$ cat src/rtl/hazard_pkg.sv
// Shared types and constants for the pipeline hazard controller and the stage registers.
package hazard_pkg;

    typedef enum logic {
        RUN     = 1'b0,
        MD_BUSY = 1'b1
    } hz_state_e;

    // Canonical RV32 NOP (addi x0,x0,0) and the all-zero control bubble.
    localparam logic [31:0] NOP_INSTR    = 32'h0000_0013;
    localparam logic [7:0]  BUBBLE_CTRL  = 8'h00;

    // Nonzero destination register that matches a used source operand.
    function automatic logic rd_hit(input logic [4:0] rd, input logic [4:0] rs, input logic use_rs);
        rd_hit = use_rs & (rd != 5'd0) & (rs == rd);
    endfunction

endpackage

$ cat src/rtl/hazard_perf_cnt.sv
// Saturating event counter with synchronous clear; used for the HAZARD_PERF_EN statistics.
module hazard_perf_cnt #(
    parameter int W = 32
) (
    input  logic         CLK,
    input  logic         clr,
    input  logic         inc,
    output logic [W-1:0] cnt
);

    // Count events, holding at all-ones instead of wrapping.
    always_ff @(posedge CLK) begin
        if (clr) begin
            cnt <= '0;
        end else if (inc && (cnt != {W{1'b1}})) begin
            cnt <= cnt + W'(1);
        end else begin
            cnt <= cnt;
        end
    end

endmodule

$ cat src/rtl/hazard_ctrl.sv
// Pipeline load/hold/bubble controller for the 5-stage RV32 core.
// Define HAZARD_PERF_EN to add the loadUseCnt/mdStallCnt/flushCnt statistics outputs.
module hazard_ctrl
    import hazard_pkg::*;
#(
    parameter int MD_LAT = 4,
    parameter int CNT_W  = 32
) (
    input  logic             CLK,
    input  logic             RST,
    input  logic [4:0]       RS1_ID,
    input  logic [4:0]       RS2_ID,
    input  logic             useRS1_ID,
    input  logic             useRS2_ID,
    input  logic [4:0]       RD_EX,
    input  logic             memRead_EX,
    input  logic             mdOp_EX,
    input  logic             branchTaken_EX,
    input  logic             memWait_MEM,
`ifdef HAZARD_PERF_EN
    output logic [CNT_W-1:0] loadUseCnt,
    output logic [CNT_W-1:0] mdStallCnt,
    output logic [CNT_W-1:0] flushCnt,
`endif
    output logic             pcWrite,
    output logic             ifidWrite,
    output logic             ifidFlush,
    output logic             idexWrite,
    output logic             idexFlush,
    output logic             exmemWrite,
    output logic             exmemFlush,
    output logic             memwbWrite,
    output logic             mdBusy
);

    localparam int MDC_W = (MD_LAT > 2) ? $clog2(MD_LAT) : 1;
    localparam logic [MDC_W-1:0] MD_RELOAD = MDC_W'((MD_LAT >= 2) ? (MD_LAT - 2) : 0);
    localparam logic MD_EN = (MD_LAT >= 2) ? 1'b1 : 1'b0;

    hz_state_e        state_r;
    hz_state_e        state_nxt_s;
    logic [MDC_W-1:0] md_cnt_r;
    logic [MDC_W-1:0] md_cnt_nxt_s;
    logic             load_use_s;

    assign load_use_s = memRead_EX & (rd_hit(RD_EX, RS1_ID, useRS1_ID) | rd_hit(RD_EX, RS2_ID, useRS2_ID));

    // Mealy decode of stage enables and next state; priority reset > memWait > branch > MD > load-use.
    always_comb begin
        pcWrite      = 1'b1;
        ifidWrite    = 1'b1;
        ifidFlush    = 1'b0;
        idexWrite    = 1'b1;
        idexFlush    = 1'b0;
        exmemWrite   = 1'b1;
        exmemFlush   = 1'b0;
        memwbWrite   = 1'b1;
        mdBusy       = 1'b0;
        state_nxt_s  = state_r;
        md_cnt_nxt_s = md_cnt_r;
        if (RST) begin
            pcWrite      = 1'b0;
            ifidWrite    = 1'b0;
            idexWrite    = 1'b0;
            exmemWrite   = 1'b0;
            memwbWrite   = 1'b0;
            ifidFlush    = 1'b1;
            idexFlush    = 1'b1;
            exmemFlush   = 1'b1;
            state_nxt_s  = RUN;
            md_cnt_nxt_s = '0;
        end else if (memWait_MEM) begin
            pcWrite    = 1'b0;
            ifidWrite  = 1'b0;
            idexWrite  = 1'b0;
            exmemWrite = 1'b0;
            memwbWrite = 1'b0;
            mdBusy     = (state_r == MD_BUSY) ? 1'b1 : 1'b0;
        end else begin
            case (state_r)
                RUN: begin
                    if (branchTaken_EX) begin
                        ifidFlush = 1'b1;
                        idexFlush = 1'b1;
                    end else if (MD_EN && mdOp_EX) begin
                        pcWrite      = 1'b0;
                        ifidWrite    = 1'b0;
                        idexWrite    = 1'b0;
                        exmemFlush   = 1'b1;
                        mdBusy       = 1'b1;
                        state_nxt_s  = MD_BUSY;
                        md_cnt_nxt_s = MD_RELOAD;
                    end else if (load_use_s) begin
                        pcWrite   = 1'b0;
                        ifidWrite = 1'b0;
                        idexFlush = 1'b1;
                    end else begin
                        state_nxt_s = RUN;
                    end
                end
                MD_BUSY: begin
                    mdBusy = 1'b1;
                    if (md_cnt_r != '0) begin
                        pcWrite      = 1'b0;
                        ifidWrite    = 1'b0;
                        idexWrite    = 1'b0;
                        exmemFlush   = 1'b1;
                        md_cnt_nxt_s = md_cnt_r - MDC_W'(1);
                    end else begin
                        state_nxt_s = RUN;
                    end
                end
                default: begin
                    state_nxt_s  = RUN;
                    md_cnt_nxt_s = '0;
                end
            endcase
        end
    end

    // State and MD occupancy counter registers.
    always_ff @(posedge CLK) begin
        if (RST) begin
            state_r  <= RUN;
            md_cnt_r <= '0;
        end else begin
            state_r  <= state_nxt_s;
            md_cnt_r <= md_cnt_nxt_s;
        end
    end

`ifdef HAZARD_PERF_EN
    logic ev_lu_s;
    logic ev_md_s;
    logic ev_fl_s;

    // An event counts only when it is the cause of this cycle's stall or flush.
    assign ev_lu_s = ~RST & ~memWait_MEM & (state_r == RUN) & ~branchTaken_EX
                   & ~(MD_EN & mdOp_EX) & load_use_s;
    assign ev_md_s = ~RST & ~memWait_MEM & mdBusy & ~pcWrite;
    assign ev_fl_s = ~RST & ~memWait_MEM & ifidFlush;

    hazard_perf_cnt #(.W(CNT_W)) u_lu_cnt (.CLK(CLK), .clr(RST), .inc(ev_lu_s), .cnt(loadUseCnt));
    hazard_perf_cnt #(.W(CNT_W)) u_md_cnt (.CLK(CLK), .clr(RST), .inc(ev_md_s), .cnt(mdStallCnt));
    hazard_perf_cnt #(.W(CNT_W)) u_fl_cnt (.CLK(CLK), .clr(RST), .inc(ev_fl_s), .cnt(flushCnt));
`endif

endmodule

$ cat config.mk
export PLATFORM = ihp-sg13g2
export DESIGN_NAME = hazard_ctrl
export DESIGN_NICKNAME = d
export VERILOG_FILES = /design/src/rtl/hazard_pkg.sv /design/src/rtl/hazard_perf_cnt.sv /design/src/rtl/hazard_ctrl.sv
export SDC_FILE = /design/constraint.sdc
export NUM_CORES = 1
export LEC_CHECK = 0
export BUFFER_PORTS_ARGS = -buffer_cell sg13g2_buf_2
export CORE_AREA = 18 18 81 84
export DETAILED_ROUTE_END_ITERATION = 16
export DIE_AREA = 0 0 99 102
export SLEW_MARGIN = 20
export SYNTH_ARGS = -nofsm -noshare
export SYNTH_HDL_FRONTEND = slang
export SYNTH_SLANG_ARGS = --single-unit
$ cat constraint.sdc
create_clock -name CLK -period 0.8 [get_ports CLK]
set_input_delay 0.08 -clock CLK [delete_from_list [all_inputs] [get_ports CLK]]
set_output_delay 0.08 -clock CLK [all_outputs]
set_load 0.05 [all_outputs]
$ cat ihp-sg13g2_excerpts/config.mk
# Some lines of ihp-sg13g2/config.mk
# A value set with ?= is a default, which the design's own settings replace.
export DONT_USE_CELLS += \
sg13g2_lgcp_1 \
sg13g2_sighold \
sg13g2_slgcp_1 \
sg13g2_dfrbp_2
export IO_PLACER_V ?= Metal2
export IO_PLACER_H ?= Metal3
export MIN_ROUTING_LAYER    ?= Metal2
export MAX_ROUTING_LAYER    ?= Metal5
$ cat ihp-sg13g2_excerpts/tech.lef
# Some lines of ihp-sg13g2/lef/sg13g2_tech.lef
LAYER Metal2
  TYPE ROUTING ;
  DIRECTION VERTICAL ;
  PITCH 0.48 ;
  WIDTH 0.20 ;
END Metal2
LAYER Metal3
  TYPE ROUTING ;
  DIRECTION HORIZONTAL ;
  PITCH 0.42 ;
  WIDTH 0.20 ;
END Metal3
LAYER Metal4
  TYPE ROUTING ;
  DIRECTION VERTICAL ;
  PITCH 0.48 ;
  WIDTH 0.20 ;
END Metal4
LAYER Metal5
  TYPE ROUTING ;
  DIRECTION HORIZONTAL ;
  PITCH 0.42 ;
  WIDTH 0.20 ;
END Metal5
# Some lines of ihp-sg13g2/lef/sg13g2_stdcell.lef
SITE CoreSite
  CLASS CORE ;
  SIZE 0.48 BY 3.78 ;
END CoreSite
$ cat ihp-sg13g2_excerpts/setRC.tcl
# Some lines of ihp-sg13g2/setRC.tcl
# Resistance in kohm and capacitance in pF, per um of wire. Final timing uses extracted values instead.
set_layer_rc -layer Metal2 -resistance 2.53519E-03 -capacitance 1.69121E-04
set_layer_rc -layer Metal3 -resistance 1.54329E-03 -capacitance 1.82832E-04
set_layer_rc -layer Metal4 -resistance 6.31424E-04 -capacitance 1.66454E-04
set_layer_rc -layer Metal5 -resistance 6.84051E-04 -capacitance 8.57431E-05
set_wire_rc -signal -resistance 2.07259E-03 -capacitance 1.73072E-04
set_wire_rc -clock -resistance 2.48603E-03 -capacitance 1.44812E-04
$ cat ihp-sg13g2_excerpts/cells.lib
/* Parts of the Liberty data used for synthesis and timing (excerpt, values as in the source).
   Cells: for some kinds of gate, the type with the most instances after synthesis (run 1). It also
   covers part of the worst setup path after layout (run 1). Delay tables are given for some arcs of
   that path. The other tables are samples, cut to their first index points. Everything else is left
   out. */
/* ihp-sg13g2/lib/sg13g2_stdcell_typ_1p20V_25C.lib */
library (sg13g2_stdcell_typ_1p20V_25C) {
  delay_model : table_lookup;
  capacitive_load_unit (1,pf);
  leakage_power_unit : "1pW";
  time_unit : "1ns";
  voltage_unit : "1V";
  nom_temperature : 25;
  nom_voltage : 1.2;
  operating_conditions (sg13g2_stdcell_typ_1p20V_25C) {
    process : 1;
    temperature : 25;
    voltage : 1.2;
  }
  power_lut_template (POWER_7x7ds1) {
    variable_1 : input_transition_time;
    variable_2 : total_output_net_capacitance;
  }
  lu_table_template (TIMING_DELAY_7x7ds1) {
    variable_1 : input_net_transition;
    variable_2 : total_output_net_capacitance;
  }
  power_lut_template (passive_POWER_7x1ds1) {
    variable_1 : input_transition_time;
  }
  cell (sg13g2_a21oi_1) {
    area : 9.072;
    cell_leakage_power : 114.477;
    pin (Y) {
      direction : "output";
      function : "!((A1*A2)+B1)";
    }
    pin (A1) {
      direction : "input";
      capacitance : 0.00301392;
      rise_capacitance : 0.00298592;
      fall_capacitance : 0.00304192;
    }
    pin (A2) {
      direction : "input";
      capacitance : 0.00304949;
      rise_capacitance : 0.00309582;
      fall_capacitance : 0.00300316;
    }
    pin (B1) {
      direction : "input";
      capacitance : 0.00287829;
      rise_capacitance : 0.0029488;
      fall_capacitance : 0.00280779;
    }
  }
  cell (sg13g2_buf_16) {
    area : 45.36;
    pin (X) {
      direction : "output";
      function : "A";
      timing () {
        related_pin : "A";
        timing_sense : positive_unate;
        timing_type : combinational;
        cell_fall (TIMING_DELAY_7x7ds1) {
          index_1 ("0.0186, 0.0966, 0.174, 0.3294, 0.6408, 1.263, 2.5074");
          index_2 ("0.001, 0.3744, 0.624, 1.0368, 1.728, 2.88, 4.8");
          values ( \
            "0.0631229, 0.12956, 0.165312, 0.223308, 0.320019, 0.480939, 0.749005", \
            "0.100157, 0.167888, 0.203552, 0.261638, 0.358405, 0.519348, 0.78702", \
            "0.124746, 0.194519, 0.230303, 0.288416, 0.385101, 0.546034, 0.813954", \
            "0.160312, 0.234926, 0.270804, 0.328902, 0.425571, 0.586231, 0.854067", \
            "0.208986, 0.292811, 0.329244, 0.386726, 0.482565, 0.643289, 0.910704", \
            "0.26891, 0.367907, 0.406347, 0.464199, 0.560185, 0.719694, 0.985989", \
            "0.346639, 0.465055, 0.50836, 0.569306, 0.66554, 0.826143, 1.0922" \
          );
        }
      }
    }
    pin (A) {
      direction : "input";
      capacitance : 0.0170499;
      rise_capacitance : 0.0173358;
      fall_capacitance : 0.016764;
    }
  }
  cell (sg13g2_dfrbpq_1) {
    area : 48.9888;
    cell_leakage_power : 510.516;
    pin (Q) {
      direction : "output";
      function : "IQ";
    }
    pin (CLK) {
      direction : "input";
      capacitance : 0.00276968;
      rise_capacitance : 0.00296935;
      fall_capacitance : 0.00253673;
      internal_power () {
        rise_power (passive_POWER_7x1ds1) {
          index_1 ("0.0186, 0.0966, 0.174");
          values ( \
            "0.0110468, 0.0106605, 0.0106869" \
          );
        }
      }
    }
    pin (D) {
      direction : "input";
      capacitance : 0.00141962;
      rise_capacitance : 0.00140953;
      fall_capacitance : 0.00142972;
    }
    pin (RESET_B) {
      direction : "input";
      capacitance : 0.00508666;
      rise_capacitance : 0.00509659;
      fall_capacitance : 0.00507838;
    }
    ff (IQ,IQN) {
      clear : "RESET_B'";
      clocked_on : "CLK";
      next_state : "D";
    }
  }
  cell (sg13g2_nor2_1) {
    area : 7.2576;
    cell_leakage_power : 82.9235;
    pin (Y) {
      direction : "output";
      function : "!(A+B)";
    }
    pin (A) {
      direction : "input";
      capacitance : 0.00304068;
      rise_capacitance : 0.00301218;
      fall_capacitance : 0.00306918;
    }
    pin (B) {
      direction : "input";
      capacitance : 0.00291906;
      rise_capacitance : 0.00299277;
      fall_capacitance : 0.00284534;
    }
  }
  cell (sg13g2_nor4_2) {
    area : 21.7728;
    pin (Y) {
      direction : "output";
      function : "!(A+B+C+D)";
      timing () {
        related_pin : "A";
        timing_sense : negative_unate;
        timing_type : combinational;
        cell_rise (TIMING_DELAY_7x7ds1) {
          index_1 ("0.0186, 0.0966, 0.174, 0.3294, 0.6408, 1.263, 2.5074");
          index_2 ("0.001, 0.0468, 0.078, 0.1296, 0.216, 0.36, 0.6");
          values ( \
            "0.111204, 0.386114, 0.570494, 0.875226, 1.38517, 2.23498, 3.65122", \
            "0.13666, 0.41212, 0.597162, 0.9026, 1.41326, 2.26325, 3.67965", \
            "0.153314, 0.431654, 0.616906, 0.92241, 1.43355, 2.28362, 3.69974", \
            "0.175937, 0.465974, 0.651832, 0.95763, 1.47227, 2.31937, 3.73643", \
            "0.202236, 0.523651, 0.715443, 1.02435, 1.53574, 2.3867, 3.80406", \
            "0.226634, 0.61119, 0.819002, 1.14323, 1.66535, 2.51877, 3.93516", \
            "0.251214, 0.738489, 0.981652, 1.3404, 1.89618, 2.77534, 4.20275" \
          );
        }
      }
    }
    pin (A) {
      direction : "input";
      capacitance : 0.00575888;
      rise_capacitance : 0.00569235;
      fall_capacitance : 0.0058254;
    }
    pin (B) {
      direction : "input";
      capacitance : 0.00571716;
      rise_capacitance : 0.00569981;
      fall_capacitance : 0.0057345;
    }
    pin (C) {
      direction : "input";
      capacitance : 0.00567206;
      rise_capacitance : 0.00570015;
      fall_capacitance : 0.00564397;
    }
    pin (D) {
      direction : "input";
      capacitance : 0.00553397;
      rise_capacitance : 0.00571868;
      fall_capacitance : 0.00534926;
    }
  }
  cell (sg13g2_o21ai_1) {
    area : 9.072;
    cell_leakage_power : 126.64;
    pin (Y) {
      direction : "output";
      function : "!((A1+A2)*B1)";
    }
    pin (A1) {
      direction : "input";
      capacitance : 0.00337155;
      rise_capacitance : 0.00346418;
      fall_capacitance : 0.00327892;
    }
    pin (A2) {
      direction : "input";
      capacitance : 0.0033406;
      rise_capacitance : 0.00352754;
      fall_capacitance : 0.00315366;
    }
    pin (B1) {
      direction : "input";
      capacitance : 0.00320963;
      rise_capacitance : 0.00329962;
      fall_capacitance : 0.00311964;
    }
  }
  cell (sg13g2_xor2_1) {
    area : 14.5152;
    cell_leakage_power : 184.817;
    pin (X) {
      direction : "output";
      function : "(A^B)";
      internal_power () {
        related_pin : "B";
        rise_power (POWER_7x7ds1) {
          index_1 ("0.0186, 0.0966");
          index_2 ("0.001, 0.0234, 0.039");
          values ( \
            "0.00742155, 0.00698425, 0.00675817", \
            "0.00669373, 0.00663575, 0.00648968" \
          );
        }
      }
    }
    pin (A) {
      direction : "input";
      capacitance : 0.00574527;
      rise_capacitance : 0.00581365;
      fall_capacitance : 0.00567688;
    }
    pin (B) {
      direction : "input";
      capacitance : 0.00513561;
      rise_capacitance : 0.00521677;
      fall_capacitance : 0.00505445;
    }
  }
}
# Use of the excerpt's cells after synthesis (run 1)
[synth_cell_usage]
columns = ["cell", "count", "area_um2"]
rows = [
  ["xor2_1", 8, 116.1],
  ["nor2_1", 8, 58.1],
  ["a21oi_1", 4, 36.3],
  ["dfrbpq_1", 3, 147.0],
  ["o21ai_1", 3, 27.2],
  ["nor4_2", 2, 43.5],
  ["types not in the excerpt (16)", 21, 228.6],
  ["all cells", 49, 656.8],
]

# Cell delays on the worst setup path of the routed design (run 1)
# Extracted parasitics: loads include the wires, and delays are computed at the effective capacitance, not at the whole load.
[layout_path_start]
path_type = "input port to output port"
input_arrival_ns = 0.0800
[layout_path_arcs]
columns = ["cell", "arc", "edge_in_out", "wire_delay_in_ns", "input_slew_ns", "output_load_pF", "arc_delay_ns"]
rows = [
  ["buf_16", "A to X", "fall to fall", 0.0004, 0.0007, 0.0184, 0.0577],
  ["xor2_1", "A to X", "fall to fall", 0.0002, 0.0188, 0.0072, 0.1048],
  ["nor4_2", "A to Y", "fall to rise", 0.0001, 0.0608, 0.0062, 0.1565],
  ["nand3_1", "A to Y", "rise to fall", 0.0001, 0.1158, 0.0063, 0.1094],
  ["a21oi_2", "A1 to Y", "fall to rise", 0.0000, 0.0875, 0.0110, 0.0956],
  ["a21o_1", "A2 to X", "rise to rise", 0.0001, 0.0743, 0.0092, 0.1343],
  ["buf_8", "A to X", "rise to rise", 0.0000, 0.0513, 0.0530, 0.0918],
]
[layout_capture]
t_arrival_ns = 0.8318
t_required_ns = 0.7200
setup_slack_ns = -0.1118

==> results.txt, run 1 <==
TritonCTS built the clock tree. The detailed router's first-iteration violation count is 19. Before CTS, the worst setup slack after placement is -198 ps. The clock-pin slew reported for the worst setup and hold paths after clock tree synthesis is 30 ps. The Metal2 track demand over resource in global routing is 0.0799.

The number of antenna cells inserted came out at 0. The slew at the pin closest to its max-slew limit came out at 117 ps. 32 I/O pins were placed. The worst hold margin is 129 ps.

The number of core rows is 17. The count of state elements after synthesis is 3. In the layout the commonest cells are 27 x buf_2, 11 x buf_1, 9 x buf_8. The total via count in the routed design came out at 463. CTS placed an instance of buf_2 at the clock tree root.

The share of the synthesized area in the top cell type is 0.224. The final period utilization came out at 1.14. The total cell area at the placement stage is 1030 sq um. The data required time of the worst path came out at 720 ps.

The final setup violation count is 7. The type of the setup path with the least slack is input port to output port. The worst setup path is launched from an input port. The final critical-path required period is 912 ps. The normalized max-slew margin came out at 0.953. After detailed routing, the total wire length is 2.01 mm. The number of endpoints with negative hold slack in the final report came out at 0.

The slowest stage of the critical path belongs to the cell nor4_2. Relative to the synthesized area, the layout overhead comes to 93.6%. The critical path's largest stage delay came out at 160 ps. The number of buffers created by CTS came out at 3. The max-slew violation count came out at 0. In this run the power density over the cells is 463 nW/um^2. At the end of routability-driven placement, the weighted congestion stood at 0.573. The detailed-router iteration count before antenna repair came out at 4.

The chip height is 102 um. The sequential element share of the synthesized area came out at 0.224. The number of sinks driven by the clock tree is 3. The area of all placed cells without fillers came out at 1270 sq um. The most used routing layer in global routing is Metal2. The count of H-tree levels built during CTS came out at 1. The number of well-tap cells placed is 0. The maximum number of buffers from clock root to sink came out at 2. For this run, the top clock speed supported by timing is 1.10 GHz. By area the synthesized netlist is led by dfrbpq_1 22%, xor2_1 18%, nor2_1 8.8%. The post-detailed-route count of antenna-violating nets came out at 0. The initial core utilization is 0.164. In this run the worst hold path is classified as input port to flip-flop. Broken down by cell family, the worst path's largest delay share belongs to simple AND/OR/NAND/NOR gates. The max-fanout violation count is 0. The number of buffers and inverters on the critical path came out at 2. In this run the cell area of the synthesized design comes to 657 sq um. The number of distinct library cell variants in the gate-level netlist after synthesis is 22. The overall die area came out at 10100 sq um. In this run the horizontal extent of the chip is 99 um. Max-cap violations in this run came to 0.

The worst setup path is captured at an output port. The final reports fail on setup timing. The flow ran to the end, but the final reports show violations. The static power due to leakage is 0.179 uW. The commonest non-fill, non-tap cell in the layout is buf_2. The number of antenna violations at the first check in global routing came out at 0. The routed wirelength normalized by instance count came out at 20.5 um. The wire length of the first global-routing pass is 3.38 mm. The overall overflow remaining after global route is 0. The via count of the first global-routing pass was 549. The largest net degree at the start of global routing is 8. Walking the worst path, the cells encountered are buf_16 -> xor2_1 -> nor4_2 -> nand3_1 -> a21oi_2 -> a21o_1 -> buf_8. The synthesized instance count is 49. The arrival time at the worst endpoint is 830 ps. For this run, the number of Yosys warnings is 1. The total power of the final layout is 589 uW. The final cell count without fillers is 98. For this run, global-route usage on Metal3 was measured as 0.0472. The worst voltage drop across the vdd grid came out at 1.18 mV. Including well taps, the total number of placed cells is 91. The worst-case clock skew came out at 1.58 ps. In the final design database the tool counted 122 nets. The DRC violation count after routing came out at 0. The Metal4 usage in global routing is 0. Input and output buffers added on the ports amount to 31. The combined global-route utilization of all metal layers is 0.0310. In this run the standard cell core region covers 4010 sq um. dfrbpq_1 takes more of the synthesized area than any other cell. The layout filler cell count is 285.

The clock latency reported for the late side of the worst-skew pair is 130 ps. Setup repair after global routing could not meet its margin everywhere. The routed via count divided by cell count is 4.72.

The average instance area after synthesis came out at 13.4 sq um. Setup slack on the critical path of the routed design comes to -112 ps. The biggest fanout along the worst timing path came out at 3. The ratio of cells with drive above 1 in the final layout came out at 0.531. Detailed placement ended at an HPWL of 1.74 mm.
==> Yosys cell counts (all sizes together) <==
library cell  number
nor2               9
buf                2
inv                2
a21oi              5
or2                1
nand3              2
nor3               1
nor2b              1
a21o               2
o21ai              3
mux2               2
tiehi              1
nor4               2
xor2               8
dfrbpq             3
xnor2              2
or4                1
nand2              1
nand2b             1
==> through the flow <==
stage	TNS, ps	util
6_report	-517	0.317
5_1_grt	-1000	0.317
4_1_cts	-545	0.306
3_5_place_dp	-548	0.257
3_3_place_gp	-444	0.257
2_1_floorplan	-199	-
==> worst register-to-register path, stage by stage, from the launching register on <==
cell and delay [ps]:
dfrbpq_2 180, inv_2 30, mux2_1 180, nor2_2 90, mux2_1 170, nor2b_1 70
==> final cells by class <==
class,count,area [sq um],share of cell area
timing repair buffer,45,555,0.437
sequential,3,152,0.120
clock inverter,1,5.44,0.00428
inverter,2,14.5,0.0114
clock buffer,3,27.2,0.0214
multi-input combinational,41,495,0.389
tie,3,21.8,0.0171
==> path summary, 6_finish.rpt <==
| kind | from | endpoint | slack, ps | cells past startpoint |
|---|---|---|---|---|
| worst min-delay path | RST | md_cnt_r[0] | 130 | 2 |
| worst max-delay path | RD_EX[1] | idexFlush | -110 | 7 |
| worst min register to register | md_cnt_r[1] | md_cnt_r[1] | 400 | 3 |
| worst max register to register | state_r | md_cnt_r[0] | -40 | 5 |
==> power by group <==
| group | internal (uW) | switching, uW |
|---|---|---|
| Combinational | 132 | 118 |
| Clock | 76.8 | 46.6 |
| Sequential | 214 | 2.21 |
| Total | 422 | 167 |
==> registers in the layout (all words and copies together), names as in the netlist <==
name and cells:
md_cnt_r 2, state_r 1
==> cells by family after synthesis <==
logic type | after synthesis | share of synthesized area
XOR/XNOR | 10 | 0.221
AND/OR/NAND/NOR | 19 | 0.290
other | 1 | 0.0110
AO/OA/AOI/OAI | 10 | 0.157
multiplexers | 2 | 0.0552
buffers and inverters | 4 | 0.0414
flip-flops | 3 | 0.224
==> repair_timing <==
item | in CTS | in global routing
endpoints found under the setup margin | 7 | 9
setup buffers | 2 | 1
resized for setup | 19 | 7
hold buffers | 0 | 0
pin swaps | 13 | 2
==> layer usage <==
metal   vias up  share of wire  wire, um
Metal5        -              0         0
Metal4        0         0.0040         8
Metal3        2           0.43       864
Metal2      200           0.57      1140
Metal1      261              -         -
(Power assumes the default switching activity.)
==> run 2: changes to the inputs <==
PLACE_DENSITY_LB_ADDON = 0.12   (was default)
==> results.txt, run 2 (synthesis gave the netlist of run 1 again) <==
The flow ran to the end, but the final reports show violations. The final reports fail on setup timing. The worst setup timing slack at the placement stage was -188 ps (+10.5 ps). The clock-pin slew reported for the worst setup and hold paths after clock tree synthesis came out at 30 ps (about the same). The initial core utilization is 0.164 (unchanged).

The final critical-path required period is 910 ps (-1.33 ps). TritonCTS built the clock tree. The routed via count divided by cell count came out at 4.51 (-4.5%). The post-detailed-route count of antenna-violating nets came to 0 (unchanged). The flip-flop count of the largest register, all copies and words added is 2 (unchanged). The number of top-level pins came out at 32 (unchanged). STA classifies the critical path startpoint as a flip-flop. The worst hold margin is 120 ps (-9.07 ps). The clock latency reported for the late side of the worst-skew pair is 130 ps (about the same). The register ranked first by flip-flop count is md_cnt_r. The setup slack of the critical path after layout is -110 ps (+1.33 ps).

The arrival time at the worst endpoint was 830 ps (about the same). The DRC violation count after routing came out at 0 (unchanged). The overall die area is 10100 sq um (unchanged). The tightest min-delay check is of the input port to flip-flop type. The port buffer count is 31 (unchanged). The max-cap violation count is 0 (unchanged). The biggest fanout along the worst timing path is 3 (unchanged). The worst-case clock skew came to 2.12 ps (+0.538 ps). The normalized max-slew margin is 0.950 (-0.00388). The combined global-route utilization of all metal layers is 0.0283 (-0.00271). The total via count in the routed design came out at 433 (-6.5%). Setup repair after global routing could not meet its margin everywhere. The data required time of the worst path is 720 ps (about the same). The number of buffers created by CTS was 3 (unchanged). The ratio of cells with drive above 1 in the final layout came out at 0.521 (-0.00978). The static power due to leakage is 0.176 uW (-1.7%). The number of sinks driven by the clock tree is 3 (unchanged). The type of the setup path with the least slack is flip-flop to output port. The largest net degree at the start of global routing came to 8 (unchanged). The count of hold-fix buffers inserted at cts is 0 (unchanged).

The number of well-tap cells placed came to 0 (unchanged). The slew at the pin closest to its max-slew limit is 127 ps (+9.73 ps). The number of core rows is 17 (unchanged).

The worst voltage drop across the vdd grid came to 1.37 mV (+16%). The number of antenna cells inserted is 0 (unchanged). The number of endpoints with negative hold slack in the final report came out at 0 (unchanged). The via count of the first global-routing pass was 453 (-17%).

The area growth from synthesis to layout is 105%. The overall overflow remaining after global route is 0 (unchanged). The library cell used most frequently in the layout, excluding fill and tap cells, is buf_2. The detailed router's first-iteration violation count came to 14 (-5). The largest registers in the layout are md_cnt_r x2, state_r x1. The top cell types in the final layout, fill and taps aside, are 21 x buf_2, 13 x buf_8, 10 x buf_1. The routability congestion estimate was 0.548 (-4.3%). The wire length reported by the detailed router was 2.01 mm (about the same). The total core area is 4010 sq um (unchanged). The max-slew violation count is 0 (unchanged). The maximum number of buffers from clock root to sink came out at 2 (unchanged). The worst setup path is captured at an output port. In this run the clock root is driven by a buf_2.

The count of cells along the worst hold path came out at 2 (unchanged). The count of H-tree levels built during CTS is 1 (unchanged). The post-DP HPWL is 1.71 mm (-2.3%).

The routed wirelength normalized by instance count is 20.9 um (+2.0%). The final setup violation count came to 8 (+1). The final period utilization came to 1.14 (-0.00167). The wire length of the first global-routing pass came out at 3.06 mm (-9.4%).

The chip height is 102 um (unchanged). The number of antenna violations at the first check in global routing is 0 (unchanged). The max-fanout violation count was 0 (unchanged). The x dimension of the die came out at 99 um (unchanged). The top achievable clock speed is 1.10 GHz (+0.15%). The power density relative to cell area was 448 nW/um^2 (-3.2%). The depth of the worst register-to-register path is 5 (unchanged). The detailed-router iteration count before antenna repair came out at 4 (unchanged). The number of nets in the layout came out at 120 (-1.6%).
-- run 2: changes by cell type in the layout (fill, tap and decap cells not counted), sizes merged --
cell	before	now
buf	48	46
-- run 2: critical path: stages (launching register included) --
cell	delay, ps
dfrbpq_2	190
inv_2	30
mux2_1	180
nor2_2	100
or2_1	100
buf_8	90
-- run 2: routing by layer --
metal	global-route usage	vias up	wire length (um)
Metal5	0	-	0
Metal4	0	0	2
Metal3	0.0468	2	948
Metal2	0.0682	173	1060
Metal1	-	258	-
-- run 2: final timing paths --
kind / start / endpoint / slack (ps)
max: state_r / exmemFlush / -110
min: RST / md_cnt_r[1] / 120
max reg2reg: state_r / md_cnt_r[0] / -60
min reg2reg: md_cnt_r[1] / md_cnt_r[1] / 380
-- run 2: final cells by class --
type	count	area, sq um
multi-input cells	41	495
clock inverters	1	5.44
flip-flops and latches	3	151
repair buffers	43	633
fillers	281	2660
inverters	2	14.5
clock buffers	3	27.2
tie cells	3	21.8
-- run 2: stage by stage --
| step | total power [uW] | utilization | instances | setup TNS (ps) | cell area [sq um] |
|---|---|---|---|---|---|
| final | 604 | 0.336 | 96 | -577 | 1350 |
| after global routing | 638 | 0.336 | 96 | -1050 | 1350 |
| after CTS | 592 | 0.314 | 94 | -592 | 1260 |
| after detailed placement | 412 | 0.256 | 90 | -511 | 1030 |
| after global placement | 414 | 0.256 | 90 | -531 | 1030 |
| after floorplan | 330 | - | 51 | -199 | 702 |
-- run 2: power by group --
| part | total, uW | switching [uW] | internal (uW) |
|---|---|---|---|
| clock network | 122 | 44.7 | 76.7 |
| logic | 267 | 117 | 150 |
| registers | 216 | 2.85 | 213 |
-- run 2: what timing repair did --
action                                  CTS  global route
gates resized for setup                  22             8
endpoints found under the hold margin     0             0
pin swaps                                13             2
endpoints found under the setup margin    7             8
setup buffers                             0             2
==> run 3: changes to the inputs <==
ABC_AREA = 1   (was default)
BUFFER_PORTS_ARGS = -buffer_cell sg13g2_buf_1   (was -buffer_cell sg13g2_buf_2)
==> results.txt, run 3 <==
The run finished, with violations left. The final reports fail on setup timing. The via count of the first global-routing pass was 593 (+31%). The fraction of the core area covered by cells at the end of the flow is 0.328 (-0.00815).

The max-cap violation count came out at 0 (unchanged). The max-fanout violation count came out at 0 (unchanged). The synthesized cell area came out at 762 sq um (+16%). The post-detailed-route count of antenna-violating nets is 0 (unchanged). Among all cell types in the netlist, the one instantiated most often is nand2_1.

The routability congestion estimate is 0.451 (-18%). The number of well-tap cells placed is 0 (unchanged). The total via count in the routed design came to 530 (+22%).

The port buffer count came out at 31 (unchanged). The count of H-tree levels built during CTS is 1 (unchanged). The post-DP HPWL is 1.83 mm (+7.5%).

The routed wirelength normalized by instance count is 16.3 um (-22%). The x dimension of the die came out at 99 um (unchanged). The final cell count without fillers was 128 (+33%).

Counting instances in the post-synthesis netlist gives the leading cell types as 15 x nand2_1, 13 x inv_1, 10 x nor2_1, 6 x a21oi_1, 5 x o21ai_1. The data required time of the worst path is 720 ps (about the same). The routed via count divided by cell count came out at 4.14 (-8.2%). The worst voltage drop across the vdd grid is 3.79 mV (+180%). The sequential element share of the synthesized area came to 0.193 (-0.0309).

The total negative setup slack came out at -733 ps (-156 ps). Broken down by cell family, the worst path's largest delay share belongs to simple AND/OR/NAND/NOR gates. The detailed router's first-iteration violation count was 18 (+4). The internal power was 424 uW (-3.5%). The final period utilization is 1.18 (+0.0403). The wire length of the first global-routing pass came out at 3.51 mm (+15%). The detailed-router iteration count before antenna repair is 4 (unchanged). After synthesis, the cell types taking the most area are dfrbpq_1 19%, nand2_1 14%, nor2_1 9.5%.

The flip-flop count of the largest register, all copies and words added came out at 2 (unchanged). The static power due to leakage came to 0.173 uW (-1.7%). The number of buffers created by CTS was 3 (unchanged). The number of nets in the layout came out at 152 (+27%). The number of distinct library cell variants in the gate-level netlist after synthesis is 20 (-9.1%). The slew at the pin closest to its max-slew limit came out at 218 ps (+91.2 ps). The library cells used most frequently in the layout, excluding fill and tap cells, are 31 x buf_1, 14 x inv_1, 10 x buf_2.

The ratio of cells with drive above 1 in the final layout is 0.320 (-0.201). The logic gate share of total power came out at 0.443 (+0.002). The worst setup path is launched from a flip-flop. The setup slack of the critical path after layout is -143 ps (-32.2 ps). The clock latency reported for the late side of the worst-skew pair is 130 ps (about the same). The cell count after placement was 118 (+31%). TritonCTS built the clock tree. The total core area came to 4010 sq um (unchanged). The overall die area came to 10100 sq um (unchanged). The arrival time at the worst endpoint came to 860 ps (+30 ps). The normalized max-slew margin is 0.913 (-0.0364). Leaving out fill and tap cells, the most frequent cell in the layout is buf_1. The combined global-route utilization of all metal layers was 0.0311 (+0.00282). The number of core rows is 17 (unchanged). The worst hold margin was 131 ps (+10.6 ps). The maximum number of buffers from clock root to sink was 2 (unchanged). The top achievable clock speed is 1.06 GHz (-3.4%).

The number of buffers and inverters on the critical path was 2 (unchanged). The count of hold-fix buffers inserted at cts came to 0 (unchanged). The clock root buffer is buf_2.

The depth of the worst register-to-register path came out at 9 (+4). The average instance area after synthesis is 9.65 sq um (-28%). The register-to-register path setup slack came out at -90 ps (-30 ps). The worst-case clock skew came out at 0.261 ps (-1.86 ps). The number of synthesis warnings is 1 (unchanged). The final critical-path required period is 943 ps (+32.2 ps). The count of state elements after synthesis came to 3 (unchanged). The power density relative to cell area came out at 470 nW/um^2 (+4.9%). The count of cells along the worst hold path came out at 2 (unchanged). The total net switching power is 194 uW (+18%). The clock-pin slew reported for the worst setup and hold paths after clock tree synthesis came out at 30 ps (about the same). The area growth from synthesis to layout is 72.6%.

The worst setup path is captured at an output port. The largest net degree at the start of global routing came out at 6 (-2). The cell count along the critical path came out at 7 (+2). The primary flip-flop cell chosen by synthesis mapping is dfrbpq_1.

The number of sinks driven by the clock tree is 3 (unchanged). The number of antenna violations at the first check in global routing came out at 0 (unchanged). The sequential share of power is 0.360 (+0.002). Counting flops per register, the top entry is md_cnt_r. The cell occurring most often along the worst timing path is nand2_2. The worst setup timing slack at the placement stage came out at -140 ps (+47.2 ps). The critical path's largest stage delay is 190 ps (about the same). The initial core utilization is 0.190 (+0.0262). The biggest fanout along the worst timing path is 3 (unchanged). The signal on the critical path passes through inv_4 -> nor2_2 -> nand2_2 -> nand2_2 -> and2_2 -> nor2b_2 -> buf_8. The largest registers in the layout are md_cnt_r x2, state_r x1. The switching fraction of total power came to 0.313 (+0.0415). The overall overflow remaining after global route came to 0 (unchanged).

The final setup violation count is 9 (+1). The number of top-level pins came out at 32 (unchanged). The share of total power in the clock network is 0.196 (-0.005). The critical path in this run is classified as flip-flop to output port. The wire length reported by the detailed router is 2.09 mm (+3.9%). The number of antenna cells inserted is 0 (unchanged). The share of the synthesized area in the top cell type was 0.193 (-0.0309). The chip height is 102 um (unchanged).

The max-slew violation count is 0 (unchanged). Setup repair after global routing could not meet its margin everywhere. The DRC violation count after routing came to 0 (unchanged). The synthesized design spends more area on one cell type than any other, namely dfrbpq_1. For this design, the slowest cell found on the critical path is dfrbpq_2. The number of endpoints with negative hold slack in the final report came out at 0 (unchanged). The synthesized instance count came out at 79 (+61%). The tightest min-delay check is of the input port to flip-flop type.
==> run 3: power by group through the flow <==
| stage | registers (uW) | logic [uW] | clock network, uW |
|---|---|---|---|
| final | 223 | 274 | 121 |
| after global placement | 224 | 249 | 0 |
| after CTS | 223 | 263 | 125 |
| after detailed placement | 224 | 247 | 0 |
| after global routing | 223 | 304 | 133 |
| after floorplan | 224 | 138 | 0 |
==> run 3: worst reg2reg max path, stage by stage, from the launching register on <==
cell and delay, ps:
dfrbpq_2 190, inv_4 30, o21ai_1 60, nand2_2 90, buf_1 80, nor2_2 70
inv_2 40, buf_1 70, o21ai_1 90, a21oi_1 50
==> run 3: worst paths after layout <==
| check | endpoint | start |
|---|---|---|
| worst min-delay path | md_cnt_r[1] | RST |
| worst max-delay path | pcWrite | state_r |
| worst min register to register | md_cnt_r[1] | md_cnt_r[1] |
| worst max register to register | md_cnt_r[0] | state_r |
==> run 3: cells by family after synthesis <==
group | share of synthesized area
other | 0.00952
AOI/OAI and AO/OA | 0.145
buffers and inverters | 0.150
and+or+nand+nor | 0.426
xor gates and xnor gates | 0.0762
DFF | 0.193
==> run 3: area by class of cell <==
type                       instances  area [sq um]
sequential                         3           149
multi-input combinational         56           555
inverter                          17           103
fill                             292          2690
timing repair buffer              45           454
clock inverter                     1          5.44
clock buffer                       3          27.2
tie                                3          21.8
==> run 3: routing by layer <==
metal	track usage	vias up	routed length, um
Metal1	-	334	-
Metal4	0	0	0
Metal2	0.0879	196	1360
Metal3	0.0412	0	726
Metal5	0	-	0
==> run 3: repair_timing <==
action                     CTS  global route
pin swaps                    3             4
resized for setup            5            15
setup endpoints to repair    7             9
setup buffers                6             1
==> run 3: through the flow <==
step | power (uW) | instance area (sq um)
finish | 618 | 1320
global route | 660 | 1320
CTS | 611 | 1260
detailed placement | 471 | 1170
global placement | 472 | 1170
floorplan | 362 | 807
